### config.mk
export PLATFORM = asap7
export DESIGN_NAME = comb_fsm_6s2i2o_mo
export DESIGN_NICKNAME = d
export VERILOG_FILES = /design/src/rtl/comb_fsm_6s2i2o_mo.sv
export SDC_FILE = /design/constraint.sdc
export NUM_CORES = 1
export LEC_CHECK = 0
export ABC_AREA = 1
export BUFFER_PORTS_ARGS = -buffer_cell BUFx2_ASAP7_75t_R
export CAP_MARGIN = 25
export CORE_AREA = 1 1 5.1 5.3
export CORNER = TC
export DETAILED_ROUTE_END_ITERATION = 10
export DIE_AREA = 0 0 6.1 6.3
export PLACE_DENSITY = 0.35
export REMOVE_ABC_BUFFERS = 1
export SLEW_MARGIN = 20
export SYNTH_ARGS = -nofsm -noshare
export SYNTH_HDL_FRONTEND = slang
export SYNTH_SLANG_ARGS = --single-unit
### constraint.sdc
# times in ps, capacitances in fF
create_clock -name vclk -period 120
set_input_delay 36 -clock vclk [all_inputs]
set_output_delay 36 -clock vclk [all_outputs]
set_load 0.5 [all_outputs]
### src/rtl/comb_fsm_6s2i2o_mo.sv
// Next-state and Moore-output decode for a six-state FSM (A..F) whose state
// register lives in the parent; illegal encodings 6 and 7 decode to A / 00.
module comb_fsm_6s2i2o_mo (
    input  logic       clk,
    input  logic       reset,
    input  logic [2:0] state,
    input  logic [1:0] in_,
    output logic [2:0] state_next,
    output logic [1:0] out
);

    typedef enum logic [2:0] {
        ST_A = 3'd0,
        ST_B = 3'd1,
        ST_C = 3'd2,
        ST_D = 3'd3,
        ST_E = 3'd4,
        ST_F = 3'd5
    } state_e;

    state_e state_next_e;

    // clk and reset exist only for port-list parity with sequential siblings
    logic unused_ports;
    assign unused_ports = &{1'b0, clk, reset};

    // Next-state decode
    always_comb begin
        state_next_e = ST_A;
        case (state)
            ST_A: begin
                case (in_)
                    2'b00:   state_next_e = ST_A;
                    2'b01:   state_next_e = ST_B;
                    2'b10:   state_next_e = ST_A;
                    default: state_next_e = ST_E;
                endcase
            end
            ST_B: begin
                case (in_)
                    2'b00:   state_next_e = ST_C;
                    2'b01:   state_next_e = ST_B;
                    2'b10:   state_next_e = ST_A;
                    default: state_next_e = ST_E;
                endcase
            end
            ST_C: begin
                case (in_)
                    2'b00:   state_next_e = ST_A;
                    2'b01:   state_next_e = ST_D;
                    2'b10:   state_next_e = ST_A;
                    default: state_next_e = ST_E;
                endcase
            end
            ST_D: begin
                case (in_)
                    2'b00:   state_next_e = ST_C;
                    2'b01:   state_next_e = ST_B;
                    2'b10:   state_next_e = ST_A;
                    default: state_next_e = ST_E;
                endcase
            end
            ST_E: begin
                case (in_)
                    2'b00:   state_next_e = ST_F;
                    2'b01:   state_next_e = ST_F;
                    2'b10:   state_next_e = ST_A;
                    default: state_next_e = ST_E;
                endcase
            end
            ST_F:    state_next_e = ST_A;
            default: state_next_e = ST_A;
        endcase
    end

    assign state_next = state_next_e;

    // Moore output decode
    always_comb begin
        out = 2'b00;
        case (state)
            ST_A:    out = 2'b00;
            ST_B:    out = 2'b00;
            ST_C:    out = 2'b00;
            ST_D:    out = 2'b01;
            ST_E:    out = 2'b10;
            ST_F:    out = 2'b10;
            default: out = 2'b00;
        endcase
    end

endmodule

# Word-level counts from Yosys, hierarchy flattened
# Index checks and enable logic that the tools add are counted.
[op_classes]
n_reduce_logical = 6
order_cmp = 0
mul = 0
addsub = 0
shift = 0
n_bitwise = 0
eq_ne = 7
n_mux = 6
div_mod_pow = 0
[op_table]
columns = ["operator", "count"]
rows = [
  ["case mux 3 bit (2 select lines)", 3],
  ["case mux 3 bit (4 select lines)", 1],
  ["case mux 3 bit (3 select lines)", 1],
  ["OR reduction 2 bit", 4],
  ["equality test 3 x 2 -> 1 bit (second input constant)", 2],
  ["equality test 3 bit (second input constant)", 2],
  ["case mux 2 bit (2 select lines)", 1],
  ["equality test 3 x 1 -> 1 bit (second input constant)", 1],
  ["zero test 3 bit", 1],
  ["equality test 2 x 1 -> 1 bit (second input constant)", 1],
  ["equality test 2 bit (second input constant)", 1],
  ["zero test 2 bit", 1],
]
[word_totals]
ram_bits = 0
mem_count = 0
latchBits = 0
regBits = 0
elab_cells = 19
output_inout_bits = 5
rom_bits = 0

# Logic depth before layout (Yosys ltp)
# Gate-level depths: netlist of run 1.
[logic_depth]
depth_word = 4
mapped_depth = 4
ltp_nobuf = 4

# Least setup slack after synthesis of run 1
# Ideal clock, no wire load.
[synth_timing]
path_kind = "input-to-output"
startpoint = "input port state[1]"
endpoint = "output port state_next[1]"
stages = 4
path_slack_ps = 8.7
n_path_buf = 0
t_arrival_ps = 75.3
t_required_ps = 84.0
path_cell_list = "INVx1 NOR2x1 NAND2x1 AOI21x1"
[synth_via]
elab_chain_len = 3
elab_cells_between_ends = 7
cone_classes = "eq/ne: 4; mux: 1; reduce/logical: 2"
[synth_lines]
columns = ["element", "line", "source"]
rows = [
  ["start, declared", "6", "input logic [2:0] state,"],
  ["equality test 3 x 2 -> 1 bit or equality test 3 x 1 -> 1 bit (tied branches)", "30", "case (state)"],
  ["OR reduction 2 bit (no source line)", "n/a", ""],
  ["case mux 3 bit (4 select lines) (*)", "30", ""],
  ["end, declared", "8", "output logic [2:0] state_next,"],
]
# Mark *: on every way between the ends. The rest lies on a longest branch, timed or not.

# Worst setup path in the final report of run 1
[layout_timing]
startpoint = "input port state[1]"
endpoint = "output port state_next[0]"
# The elaborated chain is that of the path after synthesis.

==> results.md, run 1 <==
* Synthesis Warnings at 1
* Worst Max-Slew Pin Slew at between 20 and 30 ps
* DP Area at between 3 and 4 um2
* DIE WIDTH at roughly 6.1 um
* Mapped Area at about 1.7 um2
* # diodes at 0
* Ratio of cells with drive above 1 in the final layout at 0.6563
* Post-route antenna net violation count at 0
* GRT Total Usage at 0.01479
* FP Rows at 15
* Final Slew Violations at 0
* First-pass GRT wire length at roughly 76 um
* Average size of a mapped cell at ~0.088 um2
* Crit share post-route at 1.219
* Die Y-Extent at roughly 6.3 um
* RSZ-0062 raised after global routing: yes
* End of the worst hold path: out[0]
* Critical Path Source Type: primary input
* Initial DRT Pass Iterations at 1
* Vias per cell at about 3.0
* Crit path time final at between 100 and 150 ps
* Cell variety after synth at 11
* Status: finished, violations left
* Gr ovfl total at 0
* Worst Setup SP: state[1]
* WP data required at between 80 and 90 ps
* Failing checks: setup timing
* FF/Latch Area at 0 um2
* Post-synthesis sequential area ratio at 0
* CP endpoint kind: output pin
* Worst Slack Setup Final at -26.27 ps
* Worst Hold Class: in -> out
* Maximum VDD drop at slightly below 0.6 mV
* Hold Worst Slack at about 120 ps
* Fill cells at 91
* Finished Layout Cells at just over 60
* Final setup fails at 5
* First DRT Iteration DRCs at 0
* Maximum number of pins on one net before global-route repair at 6
* M2 WL at about 15 um
* Largest area contributor in the netlist: NOR2x1
* Synthesized instance count at 19
* Vias at roughly 190
* Hold_sp: state[0]
* CP Max Fanout at 3
* Ports at 12
* IO Port Bufs at 10
* Max-cap check violation count at 0
* WL/cell at between 0.6 and 0.7 um
* Fmax at around 7000 MHz
* Die area at 38.43 um2
* Leak at approximately 0.0046 uW
* Hold-fix buffers, CTS at 0
* Crit path kind: in -> out
* DP HPWL at 39.30 um
* Worst EP arrival at 110 ps
* TNS Setup at -115.3 ps
* Nets at 41
* Hold Vio Cnt, Final at 0
* Max-slew headroom at 0.9163
* # DRC at 0
* Top cell type's share of synthesized area at 0.3130
* Hold depth at 3
* CORE AREA at approximately 16 um2
* Vias in the first global route at 217
* Final GP Congestion at approximately 0.46
* P per Cell Area at slightly below 7000 nW/um2
* WL final at 43 um
* Routed length on M4 at ~5 um
* Post-Place Cells at 61
* M3 WL post-DR at 21 um
* Total power at approximately 33 uW
* Starting Density at 0.1022
* Seq cells at 0
* Top post-synthesis cells by area: NOR2x1 (31%), NAND2x1 (10%), NOR2x2 (8.7%), OAI22x1 (8.7%), INVx1 (7.8%)
* Design Area, Final at 4.811 um2
* Syn-to-layout area delta at 186.9%
* Clkbuf count at 0
[metal layers]
metal,share of wire,GRT usage
M7,0,0
M6,0,0
M5,0.023,0.002176
M4,0.12,0.008028
M3,0.49,0.03173
M2,0.35,0.02950
[metrics by stage]
stage	util	worst slack, ps
floorplan	-	8.691
global placement	0.2107	-43.11
detailed placement	0.2107	-43.07
CTS	0.2933	-28.24
global route	0.2933	-29.65
finish	0.2933	-26.27
[cells in the final DEF (no fill, tap or decap)]
cell,netlist,layout
AND2x4,0,1
AND3x1,1,1
AOI21x1,1,1
BUFx12f,0,5
BUFx2,0,1
BUFx3,0,6
BUFx6f,0,1
INVx2,1,3
INVx3,0,1
INVx6,0,1
NAND2x1,2,2
NOR2x1,6,5
NOR2x2,1,2
OAI21x1,1,1
OAI22x1,1,1
[worst max-delay path, stage by stage]
cell and delay [ps]:
BUFx12f 13, NOR2x2 11, OAI21x1 18, NOR2x1 13, BUFx3 18
[report_power, final]
| group | total [uW] | switching [uW] | internal [uW] |
|---|---|---|---|
| Sequential | 0 | 0 | 0 |
| Clock | 0 | 0 | 0 |
| Combinational | 33.0 | 11.9 | 21.1 |
| Total | 33.0 | 11.9 | 21.1 |
[cells in the mapped netlist]
| cell | count |
|---|---|
| OAI21x1 | 1 |
| AOI21x1 | 1 |
| OAI22x1 | 1 |
| AND3x1 | 1 |
| INVx2 | 1 |
| NOR2x1 | 6 |
| AND2x2 | 1 |
| INVx4 | 1 |
| NOR2x2 | 1 |
| INVx1 | 3 |
| NAND2x1 | 2 |
[logic make-up after synthesis]
family | count (synthesis) | share of synthesized area
buf+inv | 5 | 0.1652
simple gates | 11 | 0.6087
compound gates | 3 | 0.2261
[cell type report]
cell class	count	area, um2	share of cell area
inverter	5	0.3645	0.07576
tap	30	0.8748	0.1818
multi-input combinational	14	1.516	0.3152
timing repair buffer	13	2.056	0.4273
[worst max-delay path by stage]
stage               cells after the start             to  slack (ps)
floorplan                               4  state_next[1]           9
global placement                        6  state_next[1]         -43
detailed placement                      6  state_next[2]         -43
CTS                                     5  state_next[0]         -28
global route                            5  state_next[0]         -30
finish                                  5  state_next[0]         -26
[what timing repair did]
action | in CTS | in global routing
pin swaps | 9 | 6
endpoints found under the setup margin | 5 | 5
gates resized for setup | 34 | 0
setup buffers | 1 | 0
No activity file was read; power rests on OpenSTA's default activity.
==> inputs of run 2 (changes only) <==
--- a/config.mk
+++ b/config.mk
@@ -6,14 +6,15 @@
 export NUM_CORES = 1
 export LEC_CHECK = 0
 export ABC_AREA = 1
-export BUFFER_PORTS_ARGS = -buffer_cell BUFx2_ASAP7_75t_R
 export CAP_MARGIN = 25
 export CORE_AREA = 1 1 5.1 5.3
 export CORNER = TC
 export DETAILED_ROUTE_END_ITERATION = 10
 export DIE_AREA = 0 0 6.1 6.3
-export PLACE_DENSITY = 0.35
+export DONT_BUFFER_PORTS = 1
+export PLACE_DENSITY = 0.3
 export REMOVE_ABC_BUFFERS = 1
+export SETUP_SLACK_MARGIN = 20.0
 export SLEW_MARGIN = 20
 export SYNTH_ARGS = -nofsm -noshare
 export SYNTH_HDL_FRONTEND = slang
==> run 2 against run 1 <==
  * The run now ends clean
  * Wire length down 2.3%
  * Die area unchanged
  * Critical path depth down 2
  * Critical endpoint unchanged
  * Highest routed layer unchanged
==> results.md, run 2 (same netlist as run 1, synthesis figures left out) <==
* WL/cell at 0.8571 um (+24%)
* Gr ovfl total at 0 (unchanged)
* Starting Density at 0.1022 (unchanged)
* Leak at 0.001590 uW (-66%)
* Sw Share at 0.5357 (+0.1751)
* Final GP Congestion at 0.4574 (-0.15%)
* Die Y-Extent at 6.300 um (unchanged)
* FP Rows at 15 (unchanged)
* Worst Max-Slew Pin Slew at 28.49 ps (+1.689 ps)
* Worst EP arrival at 79 ps (-31 ps)
* Internal power at 5.199 uW (-75%)
* Post-route antenna net violation count at 0 (unchanged)
* Final Slew Violations at 0 (unchanged)
* Combinational cell fraction of total power at 1.000 (about the same)
* IO Port Bufs at 0 (-10)
* Most frequent cells in the layout: NOR2x1 (5), NOR2x2 (2), NAND2x1 (2), INVx2 (2)
* Max-cap check violation count at 0 (unchanged)
* Clk pwr share at 0 (unchanged)
* Vias per cell at 3.163 (+5.4%)
* Crit path kind: in -> out
* CP endpoint kind: output pin
* FF/Latch Area at 0 um2 (unchanged)
* Crit share post-route at 0.9566 (-0.2624)
* Crit path time final at 114.8 ps (-31.48 ps)
* Ports at 12 (unchanged)
* End of the worst hold path: out[1]
* Most common cell after layout, fill and taps aside: NOR2x1
* Hold depth at 1 (-2)
* RSZ-0062 raised after global routing: yes
* Ratio of cells with drive above 1 in the final layout at 0.3684 (-0.2878)
* Critical Path Source Type: primary input
* Syn-to-layout area delta at 67.80%
* WL final at 42 um (-2.3%)
* # diodes at 0 (unchanged)
* GRT Total Usage at 0.01306 (-0.001729)
* Fmax at 8712 MHz (+27%)
* Worst Hold Class: in -> out
* Seq cells at 0 (unchanged)
* Final setup fails at 0 (-5)
* DIE WIDTH at 6.100 um (unchanged)
* Maximum VDD drop at 0.6807 mV (+16%)
* Switching power at 6.000 uW (-50%)
* WP data required at 84 ps (about the same)
* CP Max Fanout at 4 (+1)
* Hold-fix buffers, CTS at 0 (unchanged)
* # DRC at 0 (unchanged)
* Hold Vio Cnt, Final at 0 (unchanged)
* Sequential share of power at 0 (unchanged)
* Clkbuf count at 0 (unchanged)
* Die area at 38.43 um2 (unchanged)
* Vias in the first global route at 148 (-32%)
* First DRT Iteration DRCs at 0 (unchanged)
* DP HPWL at 37.80 um (-3.8%)
* Total power at 11.20 uW (-66%)
* Max-slew headroom at 0.9110 (-0.005279)
* TNS Setup at 0 ps (+115.3 ps)
* First-pass GRT wire length at 67 um (-12%)
* Vias at 155 (-17%)
* CORE AREA at 16.40 um2 (unchanged)
* P per Cell Area at 3980 nW/um2 (-42%)
* Hold_sp: state[1]
* Nets at 28 (-32%)
* Maximum number of pins on one net before global-route repair at 6 (unchanged)
* Status: finished, final reports clean
* Initial DRT Pass Iterations at 1 (unchanged)
## run 2: cell count changes in the layout (fill, tap and decap cells not counted)
cell,change
BUFx2,-1
INVx2,-1
BUFx12f,-5
INVx1,+1
INVx6,-1
BUFx3,-6
INVx11,+1
BUFx6f,-1
## run 2: worst max path at each step
stage	slack, ps	endpoint	depth (start not counted)	from
6_report	5	state_next[0]	3	state[1]
5_1_grt	2	state_next[0]	3	state[1]
4_1_cts	5	state_next[0]	3	state[1]
3_5_place_dp	5	state_next[2]	4	state[2]
3_3_place_gp	5	state_next[1]	4	state[1]
2_1_floorplan	9	state_next[1]	4	state[1]
## run 2: layout make-up
class              instances  area (um2)
fillers                   79       13.59
multi-input cells         14       1.516
well taps                 30      0.8748
inverters                  5      0.4228
## run 2: critical path, cell delays in order
cell and delay, ps:
NOR2x2 9, OAI21x1 19, NOR2x1 14
## run 2: power groups by stage
| stage | Clock, uW | Sequential [uW] | Combinational [uW] |
|---|---|---|---|
| after global routing | 0 | 0 | 11.8 |
| after floorplan | 0 | 0 | 9.08 |
| final | 0 | 0 | 11.2 |
| after CTS | 0 | 0 | 11.3 |
| after detailed placement | 0 | 0 | 9.89 |
| after global placement | 0 | 0 | 9.82 |
## run 2: layer usage
| layer | global-route usage | part of all wire | wire length, um | up-vias |
|---|---|---|---|---|
| M7 | 0 | 0 | 0 | - |
| M6 | 0 | 0 | 0 | 0 |
| M5 | 0.006529 | 0.12 | 5 | 0 |
| M4 | 0.01491 | 0.21 | 9 | 4 |
| M3 | 0.01953 | 0.29 | 12 | 26 |
| M2 | 0.02543 | 0.36 | 15 | 68 |
| M1 | - | - | - | 57 |
## run 2: repair_timing
| action | in CTS | in global routing |
|---|---|---|
| endpoints found under the hold margin | 0 | 0 |
| resized for setup | 10 | 0 |
| setup buffers | 0 | 0 |
| pin swaps | 7 | 3 |
| endpoints found under the setup margin | 4 | 4 |
## run 2: metrics by stage
stage | cell area [um2] | hold WS, ps | utilization | instances | worst slack (ps)
after CTS | 2.814 | 79.99 | 0.1716 | 49 | 4.912
after global placement | 2.552 | 79.97 | 0.1556 | 49 | 5.038
final | 2.814 | 79.43 | 0.1716 | 49 | 5.212
after detailed placement | 2.552 | 79.94 | 0.1556 | 49 | 4.973
after global routing | 2.814 | 80.42 | 0.1716 | 49 | 2.358
after floorplan | 1.677 | 78.44 | - | 19 | 8.691
==> inputs of run 3 (changes only) <==
--- a/config.mk
+++ b/config.mk
@@ -12,6 +12,7 @@
 export DETAILED_ROUTE_END_ITERATION = 10
 export DIE_AREA = 0 0 6.1 6.3
 export DONT_BUFFER_PORTS = 1
+export MAX_ROUTING_LAYER = M5
 export PLACE_DENSITY = 0.3
 export REMOVE_ABC_BUFFERS = 1
 export SETUP_SLACK_MARGIN = 20.0
==> run 3 against run 2 <==
  * Clock-buffer cell count did not move
  * Wire length did not move
  * Final area did not move
  * Via count fell by 0.65%
  * Sequential cell count did not move
  * Power barely moved
  * Combinational power barely moved
  * Core utilization did not move
  * Critical endpoint unchanged
  * Largest power group unchanged
==> results.md, run 3 (same netlist as run 1, synthesis figures left out) <==
* Status: finished, final reports clean
* Seq cells at 0 (unchanged)
* Die Y-Extent at 6.300 um (unchanged)
* Crit path max-delay cell type: OAI21x1
* Worst Setup SP: state[1]
* Worst Slack Setup Final at 5.168 ps (-0.04408 ps)
* Pre-CTS setup slack at 4.931 ps (-0.04288 ps)
* Final setup fails at 0 (unchanged)
* First-pass GRT wire length at 68 um (+1.5%)
* Total power at 11.21 uW (about the same)
* Maximum VDD drop at 0.6809 mV (about the same)
* Vias per cell at 3.143 (-0.65%)
* WL/cell at 0.8571 um (unchanged)
* Syn-to-layout area delta at 67.80% (unchanged)
* # DRC at 0 (unchanged)
* Initial DRT Pass Iterations at 1 (unchanged)
* Ports at 12 (unchanged)
* Fill cells at 79 (unchanged)
* CORE AREA at 16.40 um2 (unchanged)
* Crit share post-route at 0.9569 (about the same)
* GRT M3 Usage at 0.02116 (+0.001627)
* Worst EP arrival at 79 ps (about the same)
* Maximum number of pins on one net before global-route repair at 6 (unchanged)
* IO Port Bufs at 0 (unchanged)
* WL final at 42 um (unchanged)
* Max-slew headroom at 0.9110 (about the same)
* Crit-path max cell delay at 19 ps (about the same)
* First DRT Iteration DRCs at 0 (unchanged)
* # diodes at 0 (unchanged)
* Nets at 28 (unchanged)
* GRT Total Usage at 0.01724 (+0.004173)
* DIE WIDTH at 6.100 um (unchanged)
* GR M2 Demand/Resource at 0.02543 (unchanged)
* Critical Path Source Type: primary input
* FP Rows at 15 (unchanged)
* Vias in the first global route at 141 (-4.7%)
* Cells along the critical path: NOR2x2 -> OAI21x1 -> NOR2x1
* M4 usage at 0.01606 (+0.001147)
* Die area at 38.43 um2 (unchanged)
* Critical Path End: state_next[0]
* Post-Place Cells at 49 (unchanged)
* TNS Setup at 0 ps (unchanged)
* Fmax at 8708 MHz (about the same)
* Final GP Congestion at 0.4887 (+6.8%)
* Gr ovfl total at 0 (unchanged)
* CP endpoint kind: output pin
* Clkbuf count at 0 (unchanged)
* Crit path kind: in -> out
* RSZ-0062 raised after global routing: yes
* Crit path time final at 114.8 ps (+0.04408 ps)
* DP HPWL at 37.80 um (unchanged)
* Buf/Inv on CP at 0 (unchanged)
* Ratio of cells with drive above 1 in the final layout at 0.3684 (unchanged)
* Worst Hold Class: in -> out
* Finished Layout Cells at 49 (unchanged)
* Vias at 154 (-0.65%)
* P per Cell Area at 3983 nW/um2 (about the same)
* Leak at 0.001590 uW (unchanged)
* Max-cap check violation count at 0 (unchanged)
* Post-route antenna net violation count at 0 (unchanged)
* Worst Max-Slew Pin Slew at 28.49 ps (+0.0008240 ps)
* Most common cell after layout, fill and taps aside: NOR2x1
* Most frequent cells in the layout: NOR2x1 (5), NOR2x2 (2), NAND2x1 (2), INVx2 (2)
* Starting Density at 0.1022 (unchanged)
* Most crowded layer after global routing: M2
* Hold Vio Cnt, Final at 0 (unchanged)
* Crit. path cell count at 3 (unchanged)
* CP Max Fanout at 4 (unchanged)
* FF/Latch Area at 0 um2 (unchanged)
* WP data required at 84 ps (about the same)
* Top delay family on crit path: simple AND/OR/NAND/NOR gates
* Final Slew Violations at 0 (unchanged)
[run 3: cell counts in the layout (fill, tap and decap cells not counted)]
No cell type changed its count.
[run 3: per-stage QoR]
step | area [um2] | utilization | hold slack, ps
floorplan | 1.677 | - | 78.44
global placement | 2.552 | 0.1556 | 79.98
detailed placement | 2.552 | 0.1556 | 79.96
CTS | 2.814 | 0.1716 | 80.01
global route | 2.814 | 0.1716 | 80.48
finish | 2.814 | 0.1716 | 79.46
[run 3: layout make-up]
cell class | instances | area (um2) | area share
Multi-Input combinational cell | 14 | 1.516 | 0.5389
Tap cell | 30 | 0.8748 | 0.3109
Inverter | 5 | 0.4228 | 0.1503
[run 3: where the power goes]
part | switching, uW | internal (uW)
clock network | 0 | 0
registers | 0 | 0
logic | 6.01 | 5.20
[run 3: timing repair]
| action | 4_1_cts | 5_1_grt |
|---|---|---|
| hold buffers | 0 | 0 |
| pin swaps | 6 | 4 |
| endpoints found under the setup margin | 4 | 4 |
| resized for setup | 10 | 0 |
| setup buffers | 0 | 0 |
[run 3: worst min path at each step]
stage / start / to / slack, ps / depth (start not counted)
after floorplan: state[1] / out[1] / 78 / 1
after global placement: state[1] / out[1] / 80 / 1
after detailed placement: state[1] / out[1] / 80 / 1
after CTS: state[1] / out[1] / 80 / 1
after global routing: state[1] / out[1] / 80 / 1
final: state[1] / out[1] / 79 / 1
[run 3: layer usage]
metal	up-vias	wire, um
M3	26	13
M6	0	0
M7	-	0
M5	0	4
M4	4	9
M2	67	14
M1	57	-
